--- config.mk ---
export PLATFORM = asap7
export DESIGN_NAME = cpu_param
export DESIGN_NICKNAME = d
export VERILOG_FILES = /design/src/rtl/cpu_param.sv
export SDC_FILE = /design/constraint.sdc
export NUM_CORES = 1
export LEC_CHECK = 0
export ABC_AREA = 1
export ABC_CLOCK_PERIOD_IN_PS = 970
export BUFFER_PORTS_ARGS = -buffer_cell BUFx2_ASAP7_75t_R
export CORE_ASPECT_RATIO = 1.75
export CORE_MARGIN = 1
export CORE_UTILIZATION = 50
export CORNER = TC
export DETAILED_ROUTE_END_ITERATION = 12
export PLACE_DENSITY = 0.78
export SETUP_SLACK_MARGIN = 5.0
export SLEW_MARGIN = 20
export SYNTH_ARGS = -nofsm -noshare
export SYNTH_HDL_FRONTEND = slang
export SYNTH_SLANG_ARGS = --single-unit
--- constraint.sdc ---
# times in ps, capacitances in fF
create_clock -name clk -period 970 [get_ports clk]
set_clock_uncertainty 10 [all_clocks]
set_input_delay 194 -clock clk [delete_from_list [all_inputs] [get_ports clk]]
set_output_delay 194 -clock clk [all_outputs]
set_load 2 [all_outputs]
--- src/rtl/cpu_param.sv ---
// cpu_param: parametrised accumulator CPU with FETCH/OPERAND instruction FSM.
// Ports:
//   clk       - clock, all state updates on rising edge
//   reset     - asynchronous active-low reset
//   in        - instruction or operand word (DATA_W bits)
//   out       - registered output data, holds between output instructions
//   out_valid - one-cycle strobe after out is updated
//   carry     - carry/borrow flag (0 unless CPU_FLAGS_EN is defined)
//   zero      - result-zero flag (0 unless CPU_FLAGS_EN is defined)
// Optional feature macro: CPU_FLAGS_EN enables the carry/zero flag registers.
module cpu_param #(
  parameter int DATA_W = 8,
  parameter int ADDR_W = 4
) (
  input  logic              clk,
  input  logic              reset,
  input  logic [DATA_W-1:0] in,
  output logic [DATA_W-1:0] out,
  output logic              out_valid,
  output logic              carry,
  output logic              zero
);
  typedef enum logic {FETCH, OPERAND} state_t;
  state_t state;
  logic [DATA_W-1:0] a, b, c, res;
  logic [DATA_W-1:0] mem [2**ADDR_W];
  logic [3:0] op, pend_op;
  logic [ADDR_W-1:0] addr, pend_addr;
  assign op = in[DATA_W-1 -: 4];
  assign addr = in[ADDR_W-1:0];
  always_comb begin
    res = '0;
    case (op)
      4'd0: res = a + b;
      4'd1: res = a - b;
      4'd2: res = a + DATA_W'(1);
      4'd3: res = a - DATA_W'(1);
      4'd4: res = a + b + DATA_W'(1);
      4'd5: res = -a;
      default: res = '0;
    endcase
  end
  // Memory has no reset; contents survive reset pulses.
  always_ff @(posedge clk) begin
    if (state == FETCH && op == 4'd9) mem[addr] <= c;
    else if (state == OPERAND && pend_op == 4'd8) mem[pend_addr] <= in;
  end
  always_ff @(posedge clk or negedge reset) begin
    if (!reset) begin
      state <= FETCH;
      a <= '0;
      b <= '0;
      c <= '0;
      out <= '0;
      out_valid <= 1'b0;
      pend_op <= '0;
      pend_addr <= '0;
    end else begin
      out_valid <= 1'b0;
      if (state == OPERAND) begin
        // Second word of a two-word instruction: never decoded as an opcode.
        state <= FETCH;
        case (pend_op)
          4'd6: a <= in;
          4'd7: b <= in;
          4'd10: c <= mem[pend_addr];
          4'd12: begin
            out <= mem[pend_addr];
            out_valid <= 1'b1;
          end
          default: ;
        endcase
      end else begin
        case (op)
          4'd0, 4'd1, 4'd2, 4'd3, 4'd4, 4'd5: c <= res;
          4'd11: begin
            out <= c;
            out_valid <= 1'b1;
          end
          4'd13: a <= c;
          4'd14: b <= c;
          4'd6, 4'd7, 4'd8, 4'd10, 4'd12: begin
            state <= OPERAND;
            pend_op <= op;
            pend_addr <= addr;
          end
          default: ;
        endcase
      end
    end
  end
`ifdef CPU_FLAGS_EN
  logic cy;
  // Carry derived from the wrapped result: an add wrapped iff the sum fell below A.
  always_comb begin
    cy = 1'b0;
    case (op)
      4'd0: cy = res < a;
      4'd1: cy = a < b;
      4'd2: cy = a == '1;
      4'd3: cy = a == '0;
      4'd4: cy = res <= a;
      4'd5: cy = a != '0;
      default: cy = 1'b0;
    endcase
  end
  always_ff @(posedge clk or negedge reset) begin
    if (!reset) begin
      carry <= 1'b0;
      zero <= 1'b0;
    end else if (state == FETCH && op <= 4'd5) begin
      carry <= cy;
      zero <= res == '0;
    end
  end
`else
  assign carry = 1'b0;
  assign zero = 1'b0;
`endif
endmodule

-- Word-level counts from Yosys, hierarchy flattened
Memory sizes are Yosys's and may differ from the RTL's.
Index checks and enable logic that the tools add are counted.
- add/sub/neg operators: 6
- multiply operators: 0
- divide/modulo/power cells: 0
- order comparisons: 0
- eq/ne operators: 23
- shifts and indexed selects: 0
- mux-type cells: 26
- bitwise operators: 1
- reduce and logical (&&, ||, !) cells: 15
- operators by type and width (operator ; count):
    8-bit 2-to-1 mux ; 13
    8-bit one-hot mux with 6 select lines ; 1
    4-bit == test (second input constant) ; 10
    4-bit by 3-bit == test with 1-bit output (second input constant) ; 6
    8-bit by 1-bit adder with 8-bit output (second input constant) ; 2
    1-bit 2-to-1 mux ; 11
    2-bit AND reduction ; 5
    8-bit adder ; 1
    4-bit by 2-bit == test with 1-bit output (second input constant) ; 2
    2-bit by 1-bit != test with 1-bit output (second input constant) ; 4
    8-bit negation ; 1
    2-bit nonzero test ; 4
    8-bit OR reduction ; 1
    8-bit by 1-bit subtractor with 8-bit output (second input constant) ; 1
    8-bit subtractor ; 1
    6-bit OR reduction ; 1
    5-bit OR reduction ; 1
    4-bit by 1-bit == test with 1-bit output (second input constant) ; 1
    4-bit logical NOT ; 1
    4-bit 2-to-1 mux ; 1
    1-bit logical AND ; 2
    1-bit inverter ; 1
- register bits: 42
- bits in latches: 0
- RAM bits: 128
- memory bits (read-only): 0
- bits of input ports: 10
- output and inout port bits: 11
- word-level logic and storage cells: 80
- memories: 1
- memory list (name ; depth ; bits a word ; read ports ; clocked after memory_dff ; write ports ; line ; text):
    mem ; 16 ; 8 ; 1 ; 0 ; 1 ; 26 ; logic [DATA_W-1:0] mem [2**ADDR_W];

-- Logic depth before layout (Yosys ltp)
Gate-level depths: netlist of the first run.
- depth after elaboration: 7
- mapped depth: 16
- mapped depth without buffers: 15

-- Worst setup path before layout of the first run
OpenSTA, ideal clock, no wires.
- path type: input-to-reg
- start point: in in[6]
- end point: reg c[6]
- library setup time: 23.0 ps
- arrival: 483.1 ps
- data required time: 937.0 ps
- setup slack: 453.9 ps
- cell stages on the path: 15
- cell sequence: BUFx6f > NOR2x2 > BUFx3 > INVx2 > NOR2x1 > NOR2x1 > INVx1 > FAx1 > AOI21x1 > OAI21x1 > OAI21x1 > XOR2x2 > AO21x1 > OAI21x1 > AOI21x1
- longest elaborated chain between the ends: 4
- elaborated cells between the ends (all ways): 12
- ends and longest elaborated chain (element ; line ; text):
    start: declaration ; 17 ; input logic [DATA_W-1:0] in,
    4-bit by 3-bit == test with 1-bit output, or another cell as far along ; 33, 74 ;
    8-bit one-hot mux with 6 select lines or 6-bit OR reduction (tied branches) ; 33, 74 ;
    8-bit 2-to-1 mux or 2-bit nonzero test (tied branches) ; n/a ;
    8-bit 2-to-1 mux or 2-bit AND reduction (tied branches) ; n/a ;
    end signal: assignment ; 66 ; 4'd10: c <= mem[pend_addr];
    end signal: assignment ; 75 ; 4'd0, 4'd1, 4'd2, 4'd3, 4'd4, 4'd5: c <= res;
    end: declaration ; 25 ; logic [DATA_W-1:0] a, b, c, res;
Parallel ways exist; a longest one is shown, timed or not. The select of a mux whose other input is x is not followed.
A chain may end at the register's enable or synchronous reset.

-- Final worst setup path of the first run
- start point: reg state
- end point: mem mem[15][7]
- longest elaborated chain between the ends: 6
- elaborated cells between the ends (all ways): 12
- ends and longest elaborated chain (element ; line ; text):
    start: declaration ; 24 ; state_t state;
    start signal: assignment ; 50 ; state <= FETCH;
    start signal: assignment ; 62 ; state <= FETCH;
    start signal: assignment ; 83 ; state <= OPERAND;
    1-bit logical AND or 1-bit inverter (tied branches) ; n/a ;
    1-bit 2-to-1 mux or 1-bit logical AND (tied branches) ; 46, 45 ;
    1-bit 2-to-1 mux ; 45 ; if (state == FETCH && op == 4'd9) mem[addr] <= c;
    1-bit 2-to-1 mux (implied by the code) ; 46 ; else if (state == OPERAND && pend_op == 4'd8) mem[pend_addr] <= in;
    8-bit OR reduction (no line) ; n/a ;
    8-bit 2-to-1 mux (no line), or another cell as far along ; n/a ;
    end: declaration ; 26 ;
Parallel ways exist; a longest one is shown, timed or not.

==> Flow_metrics.wiki, run 1 <==
{| class="wikitable"
! Metric !! Value
|-
| Core Footprint || 290 sq um
|-
| Worst endpoint required time || 1021 ps
|-
| I/O Pins || 21
|-
| Routability cong. || 0.634
|-
| DRT iter0 DRCs || 213
|-
| Worst setup EP type || register
|-
| Fraction of the mapped netlist area in compound gates || 35.7%
|-
| Actual transition at the worst max-transition pin || 219 ps
|-
| Post-CTS setup buffer count || 0
|-
| Utilization after layout || 53.7%
|-
| Status || finished clean
|-
| M4 wire length || 213 um
|-
| Maximum count of clock buffers along a single path || 2
|-
| First-pass iteration count of the detailed router || 4
|-
| Peak Freq || 1670 MHz
|-
| CP arrival || 650 ps
|-
| Post-Syn Instances || 1162
|-
| Vias in the first global route || 9066
|-
| Kind of critical path || reg -> reg
|-
| Largest fanout on the critical path || 29
|-
| Leading cell types by count after synthesis || AO21x1_ASAP7_75t_R (267), OAI21x1_ASAP7_75t_R (133), DFFHQNx1_ASAP7_75t_R (128)
|-
| Finish-stage setup viols || 0
|-
| Clock slew at the register clock pins of the worst setup and hold paths || 13 ps
|-
| Worst R2R Path Depth || 9
|-
| Synthesized flop and latch total || 170
|-
| Final critical-path required period || 598 ps
|-
| Hold violation count in the final report || 0
|-
| Adder and majority gate portion of the synthesized area || 0.454%
|-
| Slowest stage cell on the critical path || AND4x1_ASAP7_75t_R
|-
| CTS root buf || BUFx8_ASAP7_75t_R
|-
| Starting Density || 50.9%
|-
| Global-route wire length before repair || 4690 um
|-
| Distinct cell type count after synthesis || 43
|-
| Fill cell instance count of the final layout || 1543
|-
| Remaining antenna violation count after routing || 0
|-
| Power per standard cell area || 7150 nW/um^2
|-
| Top-count cell post-synth || AO21x1_ASAP7_75t_R
|-
| Clock latency at the later pin of the worst-skew pair || 82 ps
|-
| Endpoint of the lowest-slack register-to-register path || mem[15][7]
|-
| Hold buffer count at CTS || 0
|-
| Synth Area per Inst || 0.127 sq um
|-
| Post-CTS sizing || 0
|-
| Yosys top cell by area || DFFHQNx1_ASAP7_75t_R
|-
| Relative max-transition margin || 31.5%
|-
| Number of violations of the max-capacitance limit || 0
|-
| Xor/xnor cell area share of the yosys netlist || 2.94%
|-
| Pin count of the biggest net entering global routing || 66
|-
| Setup Total Neg Slack || 0 ps
|-
| Startpoint types || register
|-
| Count of warnings emitted by yosys || 1
|-
| Seq/Total Area, Yosys || 36.0%
|-
| Share of cells above drive strength 1 || 18.6%
|-
| Synthesized area || 148 sq um
|-
| M3 WL post-DR || 1700 um
|-
| Ant. Diodes || 0
|-
| Global-route usage over all layers || 9.94%
|-
| Clk sink count || 170
|-
| Leakage power || 0.122 uW
|-
| Post-Route Hold Slack || 42.4 ps
|-
| Portion of synthesized cell area occupied by the leading cell type || 25.3%
|-
| Wl on M2 || 946 um
|-
| Synth area leaders || DFFHQNx1_ASAP7_75t_R (25%), AO21x1_ASAP7_75t_R (16%), DFFASRHQNx1_ASAP7_75t_R (11%)
|-
| Critical Path Sink || mem[15][7]
|-
| Main combinational cell family by area after synthesis || compound AO/OA/AOI/OAI gates
|-
| Worst slack at placement || 379 ps
|-
| Clock tree from TritonCTS || done
|-
| Peak supply drop || 2030 uV
|-
| Number of rows in the core area || 83
|-
| Post-route worst setup slack || 372 ps
|-
| FFs w/ async S/R, synth || 24.7%
|-
| Period utilisation layout || 61.7%
|-
| Power consumption || 1110 uW
|-
| Port buffer count || 18
|-
| Startpoint of the worst register-to-register path || state
|-
| Nets || 1163
|-
| Layout-stage area growth over the synthesis result || 5.46%
|-
| Largest stage delay on the critical path || 131 ps
|-
| Slew Limit Fails || 0
|-
| Most used flip-flop cell after synthesis || DFFHQNx1_ASAP7_75t_R
|-
| Unrepaired setup endpoints after global routing || no
|-
| Critical-path cell list || INVx3 -> AND4x1 -> NOR2x1 -> AO21x2 -> INVx2 -> NAND2x2 -> NOR2x2 -> NAND2x1 -> OAI21x1
|-
| GR Overflow Total || 0
|-
| Remaining design rule violation count || 0
|-
| Total Wirelength || 3010 um
|-
| H-tree levels || 4
|-
| Number of vias after detailed routing || 9865
|-
| Routed length per instance || 2.26 um
|-
| Post-detailed-placement half-perimeter wirelength || 2200 um
|-
| Die area || 371 sq um
|-
| Die Width || 15.0 um
|-
| Post-detailed-route via-to-cell ratio || 7.42
|-
| Worst Hold Class || reg -> reg
|-
| Vertical extent of the die || 24.7 um
|-
| Number of buffers added by the clock tree synthesis step || 17
|-
| Synthesized-area fraction occupied by and/or/nand/nor cells || 16.2%
|-
| Timing startpoint of the critical path || state
|-
| Reg-to-reg setup timing slack || 372 ps
|-
| Area occupied by multi-input gates || 81.7 sq um
|-
| Combined flip-flop and latch cell area || 53.2 sq um
|}
[critical path, delay by kind of cell, from the launching register on]
family / cells / cell delay (ps)
AND/OR/NAND/NOR: 5 / 294
AO/OA/AOI/OAI: 2 / 62
flip-flops: 1 / 111
buffers and inverters: 2 / 89
[cell type report]
| class | count | area share, % |
|---|---|---|
| timing repair buffer | 24 | 1.48 |
| sequential | 170 | 34.2 |
| multi-input combinational | 802 | 52.4 |
| tap | 166 | 3.11 |
| tie | 44 | 1.24 |
| clock buffer | 26 | 4.37 |
| clock inverter | 6 | 0.477 |
| inverter | 92 | 2.72 |
[per-layer routing]
metal  up-vias  track usage [%]  share of wire, %
M1        3828                -                 -
M3         492             22.9                56
M6           2                0                 0
M4          82             1.57               7.1
M2        5459             19.2                31
M5           2             4.11               4.8
M7           -            0.226              0.27
[per-stage QoR]
stage / instances / instance area, sq um
finish: 1330 / 156
detailed placement: 1294 / 147
CTS: 1326 / 155
floorplan: 1204 / 150
global placement: 1294 / 147
global route: 1330 / 156
[registers in the layout, summed over array words and instances (netlist names)]
register	cells
state	1
pend_op	4
a	8
pend_addr	4
b	8
out_valid	1
out	8
c	8
mem	128
[cell usage in the layout (no fill, tap or decap), types with 8 or more instances in the layout]
cell type and count:
OAI21x1_ASAP7_75t_R 133, DFFASRHQNx1_ASAP7_75t_R 42, OR3x1_ASAP7_75t_R 11, AO21x2_ASAP7_75t_R 12, AND3x1_ASAP7_75t_R 17, DFFHQNx1_ASAP7_75t_R 128, BUFx2_ASAP7_75t_R 19, BUFx16f_ASAP7_75t_R 16
TIEHIx1_ASAP7_75t_R 42, AOI21x1_ASAP7_75t_R 39, AND2x2_ASAP7_75t_R 29, NOR2x2_ASAP7_75t_R 12, NAND2x1_ASAP7_75t_R 50, XOR2x2_ASAP7_75t_R 18, NOR2x1_ASAP7_75t_R 104, AOI22x1_ASAP7_75t_R 10
OA21x2_ASAP7_75t_R 45, INVx1_ASAP7_75t_R 82, AO21x1_ASAP7_75t_R 267, XNOR2x2_ASAP7_75t_R 8, NAND2x2_ASAP7_75t_R 19
[kinds of logic after synthesis]
kind of cell    count (synthesis)
compound gates                522
xor+xnor                       27
fa+ha+maj                       4
buf+inv                       188
flops                         170
other cells                     2
simple gates                  249
[power breakdown]
group	internal, uW	switching [uW]
sequential	319	65.2
combinational	222	271
clock	149	88.8
total	690	425
[how the worst min path moves through the flow]
stage                    from  depth (start not counted)  slack, ps        end
CTS                 mem[3][7]                          1         43  mem[3][7]
global route        mem[7][7]                          1         45  mem[7][7]
floorplan           mem[7][7]                          1         41  mem[7][7]
global placement    mem[3][7]                          1         42  mem[3][7]
finish              mem[7][7]                          1         42  mem[7][7]
detailed placement  mem[3][7]                          1         43  mem[3][7]
No activity file was read; power rests on OpenSTA's default activity.
==> inputs of run 2 (changes only) <==
--- a/config.mk
+++ b/config.mk
@@ -5,15 +5,15 @@
 export SDC_FILE = /design/constraint.sdc
 export NUM_CORES = 1
 export LEC_CHECK = 0
-export ABC_AREA = 1
-export ABC_CLOCK_PERIOD_IN_PS = 970
+export ABC_AREA = 0
+export ABC_CLOCK_PERIOD_IN_PS = 550
 export BUFFER_PORTS_ARGS = -buffer_cell BUFx2_ASAP7_75t_R
 export CORE_ASPECT_RATIO = 1.75
 export CORE_MARGIN = 1
 export CORE_UTILIZATION = 50
 export CORNER = TC
 export DETAILED_ROUTE_END_ITERATION = 12
-export PLACE_DENSITY = 0.78
+export PLACE_DENSITY = 0.81
 export SETUP_SLACK_MARGIN = 5.0
 export SLEW_MARGIN = 20
 export SYNTH_ARGS = -nofsm -noshare
==> constraint.sdc (replaced) <==
# times in ps, capacitances in fF
create_clock -name clk -period 550 [get_ports clk]
set_clock_uncertainty 10 [all_clocks]
set_input_delay 110 -clock clk [delete_from_list [all_inputs] [get_ports clk]]
set_output_delay 110 -clock clk [all_outputs]
set_load 2 [all_outputs]
==> run 2 against run 1 <==
Die area up 1.1%. Global-route usage rose by 0.52 points. Combinational power grew 73%. Synthesized area grew 1.2%. Critical path depth rose by 2. Final cell count is 3.9% higher. Sequential power is 68% higher. Sequential share of layout area decreased by 0.88 points. Synthesized cell count up 2.1%. Non-clock buffer count rose by 19. Critical path type unchanged. Largest power group unchanged.
==> Flow_metrics.wiki, run 2 <==
{| class="wikitable"
! Metric !! Value
|-
| Most used flip-flop cell after synthesis || DFFHQNx1_ASAP7_75t_R
|-
| Unrepaired setup endpoints after global routing || no
|-
| Die area || 375 sq um (+1.1%)
|-
| Final critical-path required period || 491 ps (-108 ps)
|-
| Number of violations of the max-capacitance limit || 0 (unchanged)
|-
| Power consumption || 1910 uW (+71%)
|-
| Power per standard cell area || 11900 nW/um^2 (+67%)
|-
| Number of vias after detailed routing || 10500 (+6.7%)
|-
| Global-route wire length before repair || 4920 um (+5.0%)
|-
| Main combinational cell family by area after synthesis || compound AO/OA/AOI/OAI gates
|-
| Portion of synthesized cell area occupied by the leading cell type || 25.0% (-0.30 points)
|-
| Clock tree from TritonCTS || done
|-
| Remaining antenna violation count after routing || 0 (unchanged)
|-
| CTS root buf || BUFx8_ASAP7_75t_R
|-
| Pin count of the biggest net entering global routing || 122 (+85%)
|-
| Largest reg by FF count || mem
|-
| Seq/Total Area, Yosys || 35.6% (-0.42 points)
|-
| I/O Pins || 21 (unchanged)
|-
| Vias in the first global route || 9384 (+3.5%)
|-
| Routability cong. || 0.617 (-2.7%)
|-
| Period utilisation layout || 89.2% (+28 points)
|-
| FFs w/ async S/R, synth || 24.7% (unchanged)
|-
| Global-route usage over all layers || 10.5% (+0.52 points)
|-
| Distinct cell type count after synthesis || 54 (+26%)
|-
| Core Footprint || 295 sq um (+1.6%)
|-
| Synth Area per Inst || 0.126 sq um (-0.86%)
|-
| Worst endpoint required time || 597 ps (-424 ps)
|-
| Remaining design rule violation count || 0 (unchanged)
|-
| Share of cells above drive strength 1 || 35.9% (+17 points)
|-
| Commonest non-fill, non-tap cells in the layout || NAND2x1_ASAP7_75t_R (187), OA21x2_ASAP7_75t_R (179), DFFHQNx1_ASAP7_75t_R (128)
|-
| Post-detailed-route via-to-cell ratio || 7.62 (+2.7%)
|-
| First-pass iteration count of the detailed router || 7 (+3)
|-
| Starting Density || 50.7% (-0.22 points)
|-
| H-tree levels || 4 (unchanged)
|-
| Largest fanout on the critical path || 4 (-86%)
|-
| Status || finished clean
|-
| Xor/xnor cell area share of the yosys netlist || 3.59% (+0.65 points)
|-
| Kind of critical path || reg -> reg
|-
| Clock slew at the register clock pins of the worst setup and hold paths || 13 ps (about the same)
|-
| Layout-stage area growth over the synthesis result || 6.96%
|-
| Peak Freq || 2040 MHz (+22%)
|-
| Worst slack at placement || 36.7 ps (-342 ps)
|-
| Synthesized-area fraction occupied by and/or/nand/nor cells || 20.9% (+4.7 points)
|-
| Relative max-transition margin || 34.1% (+2.6 points)
|-
| M2 demand-to-capacity share in global routing || 19.6% (+0.34 points)
|-
| GR Overflow Total || 0 (unchanged)
|-
| Leading cell types by count after synthesis || NAND2x1_ASAP7_75t_R (187), OA21x2_ASAP7_75t_R (179), DFFHQNx1_ASAP7_75t_R (128)
|-
| Port buffer count || 18 (unchanged)
|-
| Hold buffer count at CTS || 0 (unchanged)
|-
| Synth area leaders || DFFHQNx1_ASAP7_75t_R (25%), OA21x2_ASAP7_75t_R (12%), NAND2x1_ASAP7_75t_R (11%)
|-
| DRT iter0 DRCs || 275 (+29%)
|-
| Adder and majority gate portion of the synthesized area || 0.712% (+0.26 points)
|-
| Peak supply drop || 3910 uV (+93%)
|-
| Grt M3 use || 25.0% (+2.2 points)
|-
| Post-route worst setup slack || 59.3 ps (-312 ps)
|-
| Routed length per instance || 2.33 um (+3.1%)
|-
| Hold violation count in the final report || 0 (unchanged)
|-
| Most common cell after layout, fill and taps aside || NAND2x1_ASAP7_75t_R
|-
| Leakage power || 0.132 uW (+8.5%)
|-
| Die Width || 15.1 um (+0.51%)
|-
| Number of buffers added by the clock tree synthesis step || 17 (unchanged)
|-
| Vertical extent of the die || 24.9 um (+0.55%)
|-
| Post-CTS setup buffer count || 0 (unchanged)
|-
| Fraction of the mapped netlist area in compound gates || 31.0% (-4.8 points)
|-
| Finish-stage setup viols || 0 (unchanged)
|-
| Actual transition at the worst max-transition pin || 211 ps (-8.29 ps)
|-
| Count of warnings emitted by yosys || 1 (unchanged)
|-
| Fill cell instance count of the final layout || 1485 (-3.8%)
|-
| Post-detailed-placement half-perimeter wirelength || 2280 um (+3.9%)
|-
| Synthesized area || 150 sq um (+1.2%)
|-
| Largest register FFs || 128 (unchanged)
|-
| Setup Total Neg Slack || 0 ps (unchanged)
|-
| Startpoint types || register
|-
| Worst setup EP type || register
|-
| Busiest layer in global routing || M3
|-
| Synthesized flop and latch total || 170 (unchanged)
|-
| Ant. Diodes || 0 (unchanged)
|-
| M4 routing resource usage after global routing || 1.78% (+0.21 points)
|-
| Clk sink count || 170 (unchanged)
|-
| Yosys top cell by area || DFFHQNx1_ASAP7_75t_R
|-
| Top-count cell post-synth || NAND2x1_ASAP7_75t_R
|-
| Slew Limit Fails || 0 (unchanged)
|-
| Post-CTS sizing || 0 (unchanged)
|-
| Number of rows in the core area || 84 (+1.2%)
|-
| Total Wirelength || 3230 um (+7.2%)
|-
| Cells after DPL || 1349 (+4.3%)
|-
| Worst Hold Class || reg -> reg
|-
| Post-Syn Instances || 1186 (+2.1%)
|-
| Clock latency at the later pin of the worst-skew pair || 81 ps (-2 ps)
|-
| Non-filler instance count after layout || 1382 (+3.9%)
|-
| Nets || 1213 (+4.3%)
|-
| CP arrival || 538 ps (-112 ps)
|-
| Maximum count of clock buffers along a single path || 2 (unchanged)
|-
| Post-Route Hold Slack || 47.9 ps (+5.49 ps)
|}
## run 2: logic make-up after synthesis
logic type	count (synthesis)
DFF	170
and+or+nand+nor	348
xor gates and xnor gates	33
adders and majority gates	7
other	2
buffers and inverters	194
AOI/OAI and AO/OA	432
## run 2: final timing paths
path | start | end | slack, ps | depth (start not counted)
min in group asynchronous | reset | c[7] | 48 | 1
worst min-delay path | out[5] | out[5] | 48 | 1
worst max-delay path | a[1] | c[7] | 59 | 11
max in group asynchronous | reset | b[2] | 419 | 1
worst min register to register | out[5] | out[5] | 48 | 1
worst max register to register | a[1] | c[7] | 59 | 11
## run 2: area by class of cell
cell class	instances	area [sq um]	share of cell area (%)
Multi-Input combinational cell	820	84.0	52.5
Sequential cell	170	53.2	33.3
Clock buffer	25	6.49	4.06
Tap cell	168	4.90	3.06
Inverter	105	4.59	2.87
Timing Repair Buffer	43	3.97	2.48
Tie cell	44	1.92	1.20
Clock inverter	7	0.846	0.529
## run 2: through the flow
step                instance area, sq um  util [%]
floorplan                            151         -
global placement                     152      51.6
detailed placement                   152      51.6
CTS                                  159      54.0
global route                         160      54.2
finish                               160      54.2
## run 2: layer usage
layer / share of wire [%] / wire length [um]
M3: 58 / 1880
M5: 3.6 / 117
M2: 31 / 986
M4: 7.4 / 238
M7: 0.093 / 3
M6: 0.031 / 1
## run 2: power breakdown
group          switching, uW  total (uW)  internal, uW
clock network            157         409           252
registers               87.7         644           556
logic                    405         853           448
total                    650        1910          1260
## run 2: critical path, stage by stage, from the launching register on
cell and delay (ps):
DFFASRHQNx1_ASAP7_75t_R 58, INVx1_ASAP7_75t_R 29, FAx1_ASAP7_75t_R 97, OR4x1_ASAP7_75t_R 52, OAI22x1_ASAP7_75t_R 15, AND2x2_ASAP7_75t_R 27, AND4x2_ASAP7_75t_R 43, AND3x1_ASAP7_75t_R 31
XNOR2x1_ASAP7_75t_R 26, XNOR2x1_ASAP7_75t_R 25, AO211x2_ASAP7_75t_R 28, AO221x2_ASAP7_75t_R 28
==> inputs of run 3 (changes only) <==
--- a/config.mk
+++ b/config.mk
@@ -9,7 +9,7 @@
 export ABC_CLOCK_PERIOD_IN_PS = 550
 export BUFFER_PORTS_ARGS = -buffer_cell BUFx2_ASAP7_75t_R
 export CORE_ASPECT_RATIO = 1.75
-export CORE_MARGIN = 1
+export CORE_MARGIN = 0.75
 export CORE_UTILIZATION = 50
 export CORNER = TC
 export DETAILED_ROUTE_END_ITERATION = 12
==> run 3 against run 2 <==
Die area is 5.3% lower. Sequential power grew 0.6%. Routed wire length barely moved. Clock power grew 1%. First-iteration DRC count is 13% higher. Final area is 0.43% lower. Register-to-register slack got worse by 5 ps. Power about the same. Global-route usage increased by 0.93 points. Combinational power shrank 1%. Critical path depth is the same. Core utilization fell by 0.23 points. Largest cell class unchanged.
==> Flow_metrics.wiki, run 3 (synthesis gave the netlist of run 2 again) <==
{| class="wikitable"
! Metric !! Value
|-
| Cell internal pwr || 1260 uW (about the same)
|-
| Cells after DPL || 1348 (-0.074%)
|-
| DRT iter0 DRCs || 310 (+13%)
|-
| Critical-path cell list || INVx1 -> FAx1 -> OR4x1 -> OAI22x1 -> AND2x2 -> AND4x2 -> AND3x1 -> XNOR2x1 -> XNOR2x1 -> AO211x2 -> AO221x2
|-
| Status || finished clean
|-
| Leakage power || 0.131 uW (-0.63%)
|-
| Clock latency at the later pin of the worst-skew pair || 82 ps (about the same)
|-
| Core Footprint || 295 sq um (unchanged)
|-
| Actual transition at the worst max-transition pin || 205 ps (-5.54 ps)
|-
| Pin count of the biggest net entering global routing || 75 (-39%)
|-
| Nets || 1211 (-0.16%)
|-
| Largest register FFs || 128 (unchanged)
|-
| Total Wirelength || 3230 um (about the same)
|-
| Busiest layer in global routing || M3
|-
| Post-detailed-route via-to-cell ratio || 7.56 (-0.79%)
|-
| M2 demand-to-capacity share in global routing || 21.3% (+1.7 points)
|-
| CP dominant cell by count || XNOR2x1_ASAP7_75t_R
|-
| Post-route worst setup slack || 54.1 ps (-5.26 ps)
|-
| Hold violation count in the final report || 0 (unchanged)
|-
| Grt M3 use || 27.3% (+2.3 points)
|-
| Endpoint of the lowest-slack register-to-register path || c[7]
|-
| Worst endpoint required time || 596 ps (about the same)
|-
| H-tree levels || 4 (unchanged)
|-
| Net load switching power || 649 uW (-0.23%)
|-
| Unrepaired setup endpoints after global routing || no
|-
| Clk sink count || 170 (unchanged)
|-
| Ant. Diodes || 0 (unchanged)
|-
| Setup Total Neg Slack || 0 ps (unchanged)
|-
| Post-detailed-placement half-perimeter wirelength || 2310 um (+1.2%)
|-
| Reg-to-reg setup timing slack || 54 ps (-5 ps)
|-
| Remaining design rule violation count || 0 (unchanged)
|-
| Part of the power in the clock network || 21.7% (+0.3 points)
|-
| Most common cell after layout, fill and taps aside || NAND2x1_ASAP7_75t_R
|-
| I/O Pins || 21 (unchanged)
|-
| Vias in the first global route || 9580 (+2.1%)
|-
| M4 routing resource usage after global routing || 2.23% (+0.45 points)
|-
| Routability cong. || 0.622 (+0.75%)
|-
| Layout-stage area growth over the synthesis result || 6.50%
|-
| Global-route usage over all layers || 11.4% (+0.93 points)
|-
| Global-route wire length before repair || 5030 um (+2.1%)
|-
| CP arrival || 542 ps (+5 ps)
|-
| Post-CTS setup buffer count || 0 (unchanged)
|-
| Startpoint of the worst register-to-register path || a[1]
|-
| Non-filler instance count after layout || 1380 (-0.14%)
|-
| Startpoint types || register
|-
| Commonest non-fill, non-tap cells in the layout || NAND2x1_ASAP7_75t_R (187), OA21x2_ASAP7_75t_R (179), DFFHQNx1_ASAP7_75t_R (128)
|-
| Fraction of power spent switching nets || 34.0% (-0.063 points)
|-
| Worst R2R Path Depth || 11 (unchanged)
|-
| CTS root buf || BUFx8_ASAP7_75t_R
|-
| Sink of the worst hold path || out[6]
|-
| Number of rows in the core area || 84 (unchanged)
|-
| Worst Hold Class || reg -> reg
|-
| First-pass iteration count of the detailed router || 4 (-3)
|-
| Starting Density || 50.7% (unchanged)
|-
| Worst Hold Launch || out[6]
|-
| Finish-stage setup viols || 0 (unchanged)
|-
| Clock tree from TritonCTS || done
|-
| Worst slack at placement || 30.4 ps (-6.37 ps)
|-
| Post-CTS sizing || 0 (unchanged)
|-
| Slowest stage cell on the critical path || FAx1_ASAP7_75t_R
|-
| Share of cells above drive strength 1 || 35.7% (-0.19 points)
|-
| Utilization after layout || 54.0% (-0.23 points)
|-
| Hold buffer count at CTS || 0 (unchanged)
|-
| Number of vias after detailed routing || 10400 (-0.93%)
|-
| Port buffer count || 18 (unchanged)
|-
| Die Width || 14.6 um (-3.3%)
|-
| Largest reg by FF count || mem
|-
| GR Overflow Total || 0 (unchanged)
|-
| Remaining antenna violation count after routing || 0 (unchanged)
|-
| Hold path cells || 1 (unchanged)
|-
| Relative max-transition margin || 35.8% (+1.7 points)
|-
| Kind of critical path || reg -> reg
|-
| Number of buffers added by the clock tree synthesis step || 17 (unchanged)
|-
| Relative contribution of sequential cells to total power || 34.0% (+0.2 points)
|-
| Clock slew at the register clock pins of the worst setup and hold paths || 14 ps (about the same)
|-
| Peak supply drop || 4570 uV (+17%)
|-
| Largest stage delay on the critical path || 96 ps (about the same)
|-
| Maximum count of clock buffers along a single path || 2 (unchanged)
|-
| Vertical extent of the die || 24.4 um (-2.0%)
|-
| Worst setup EP type || register
|-
| Largest fanout on the critical path || 4 (unchanged)
|-
| Slew Limit Fails || 0 (unchanged)
|-
| Period utilisation layout || 90.2% (+0.96 points)
|-
| Power per standard cell area || 12000 nW/um^2 (+0.39%)
|-
| Die area || 355 sq um (-5.3%)
|-
| Number of violations of the max-capacitance limit || 0 (unchanged)
|-
| Post-Route Hold Slack || 48.0 ps (+0.144 ps)
|-
| Share of power burned in combinational logic || 44.3% (-0.5 points)
|-
| Final critical-path required period || 496 ps (+5.26 ps)
|-
| Peak Freq || 2020 MHz (-1.1%)
|-
| Routed length per instance || 2.34 um (+0.21%)
|}
run 3: changes by cell type in the layout (fill, tap and decap cells not counted):
cell / delta
BUFx10_ASAP7_75t_R: -2
BUFx2_ASAP7_75t_R: -2
BUFx3_ASAP7_75t_R: -1
BUFx4f_ASAP7_75t_R: +3
BUFx6f_ASAP7_75t_R: +1
BUFx8_ASAP7_75t_R: -2
CKINVDCx5p33_ASAP7_75t_R: -1
INVx1_ASAP7_75t_R: +1
INVx3_ASAP7_75t_R: +1
INVx4_ASAP7_75t_R: -1
INVx5_ASAP7_75t_R: +1
run 3: worst max-delay path by stage:
| stage | from | to | slack (ps) | cells after the start |
|---|---|---|---|---|
| 5_1_grt | a[1] | c[7] | 43 | 11 |
| 6_report | a[1] | c[7] | 54 | 11 |
| 3_3_place_gp | in[6] | c[6] | 34 | 14 |
| 2_1_floorplan | in[4] | c[6] | 48 | 14 |
| 4_1_cts | a[1] | c[7] | 56 | 11 |
| 3_5_place_dp | in[6] | c[6] | 30 | 14 |
run 3: per-stage QoR:
step                cell area, sq um  total power (uW)
floorplan                        151              1410
global placement                 152              1480
detailed placement               152              1490
CTS                              159              1900
global route                     159              1960
finish                           159              1900
run 3: final cells by class:
class / count / area [sq um]
Fill cell: 1513 / 136
Multi-Input combinational cell: 820 / 84.0
Sequential cell: 170 / 53.2
Clock buffer: 24 / 6.58
Tap cell: 168 / 4.90
Inverter: 105 / 4.59
Timing Repair Buffer: 41 / 3.38
Tie cell: 44 / 1.92
Clock inverter: 8 / 0.656
run 3: critical path, delay by kind of cell, from the launching register on:
kind,cells,cell delay (ps)
xor gates and xnor gates,2,50
adders and majority gates,1,96
and+or+nand+nor,4,154
buffers and inverters,1,29
DFF,1,60
AOI/OAI and AO/OA,3,70
run 3: routing by layer:
layer	vias up	routed length (um)
M1	4012	-
M2	5790	984
M3	554	1880
M4	74	252
M5	0	107
M6	0	0
M7	-	0
run 3: power groups by stage:
| stage | Combinational [uW] | Sequential [uW] | Clock (uW) |
|---|---|---|---|
| after floorplan | 777 | 631 | 0 |
| after global placement | 827 | 656 | 0 |
| after detailed placement | 834 | 657 | 0 |
| after CTS | 838 | 648 | 415 |
| after global routing | 875 | 655 | 427 |
| final | 843 | 648 | 413 |
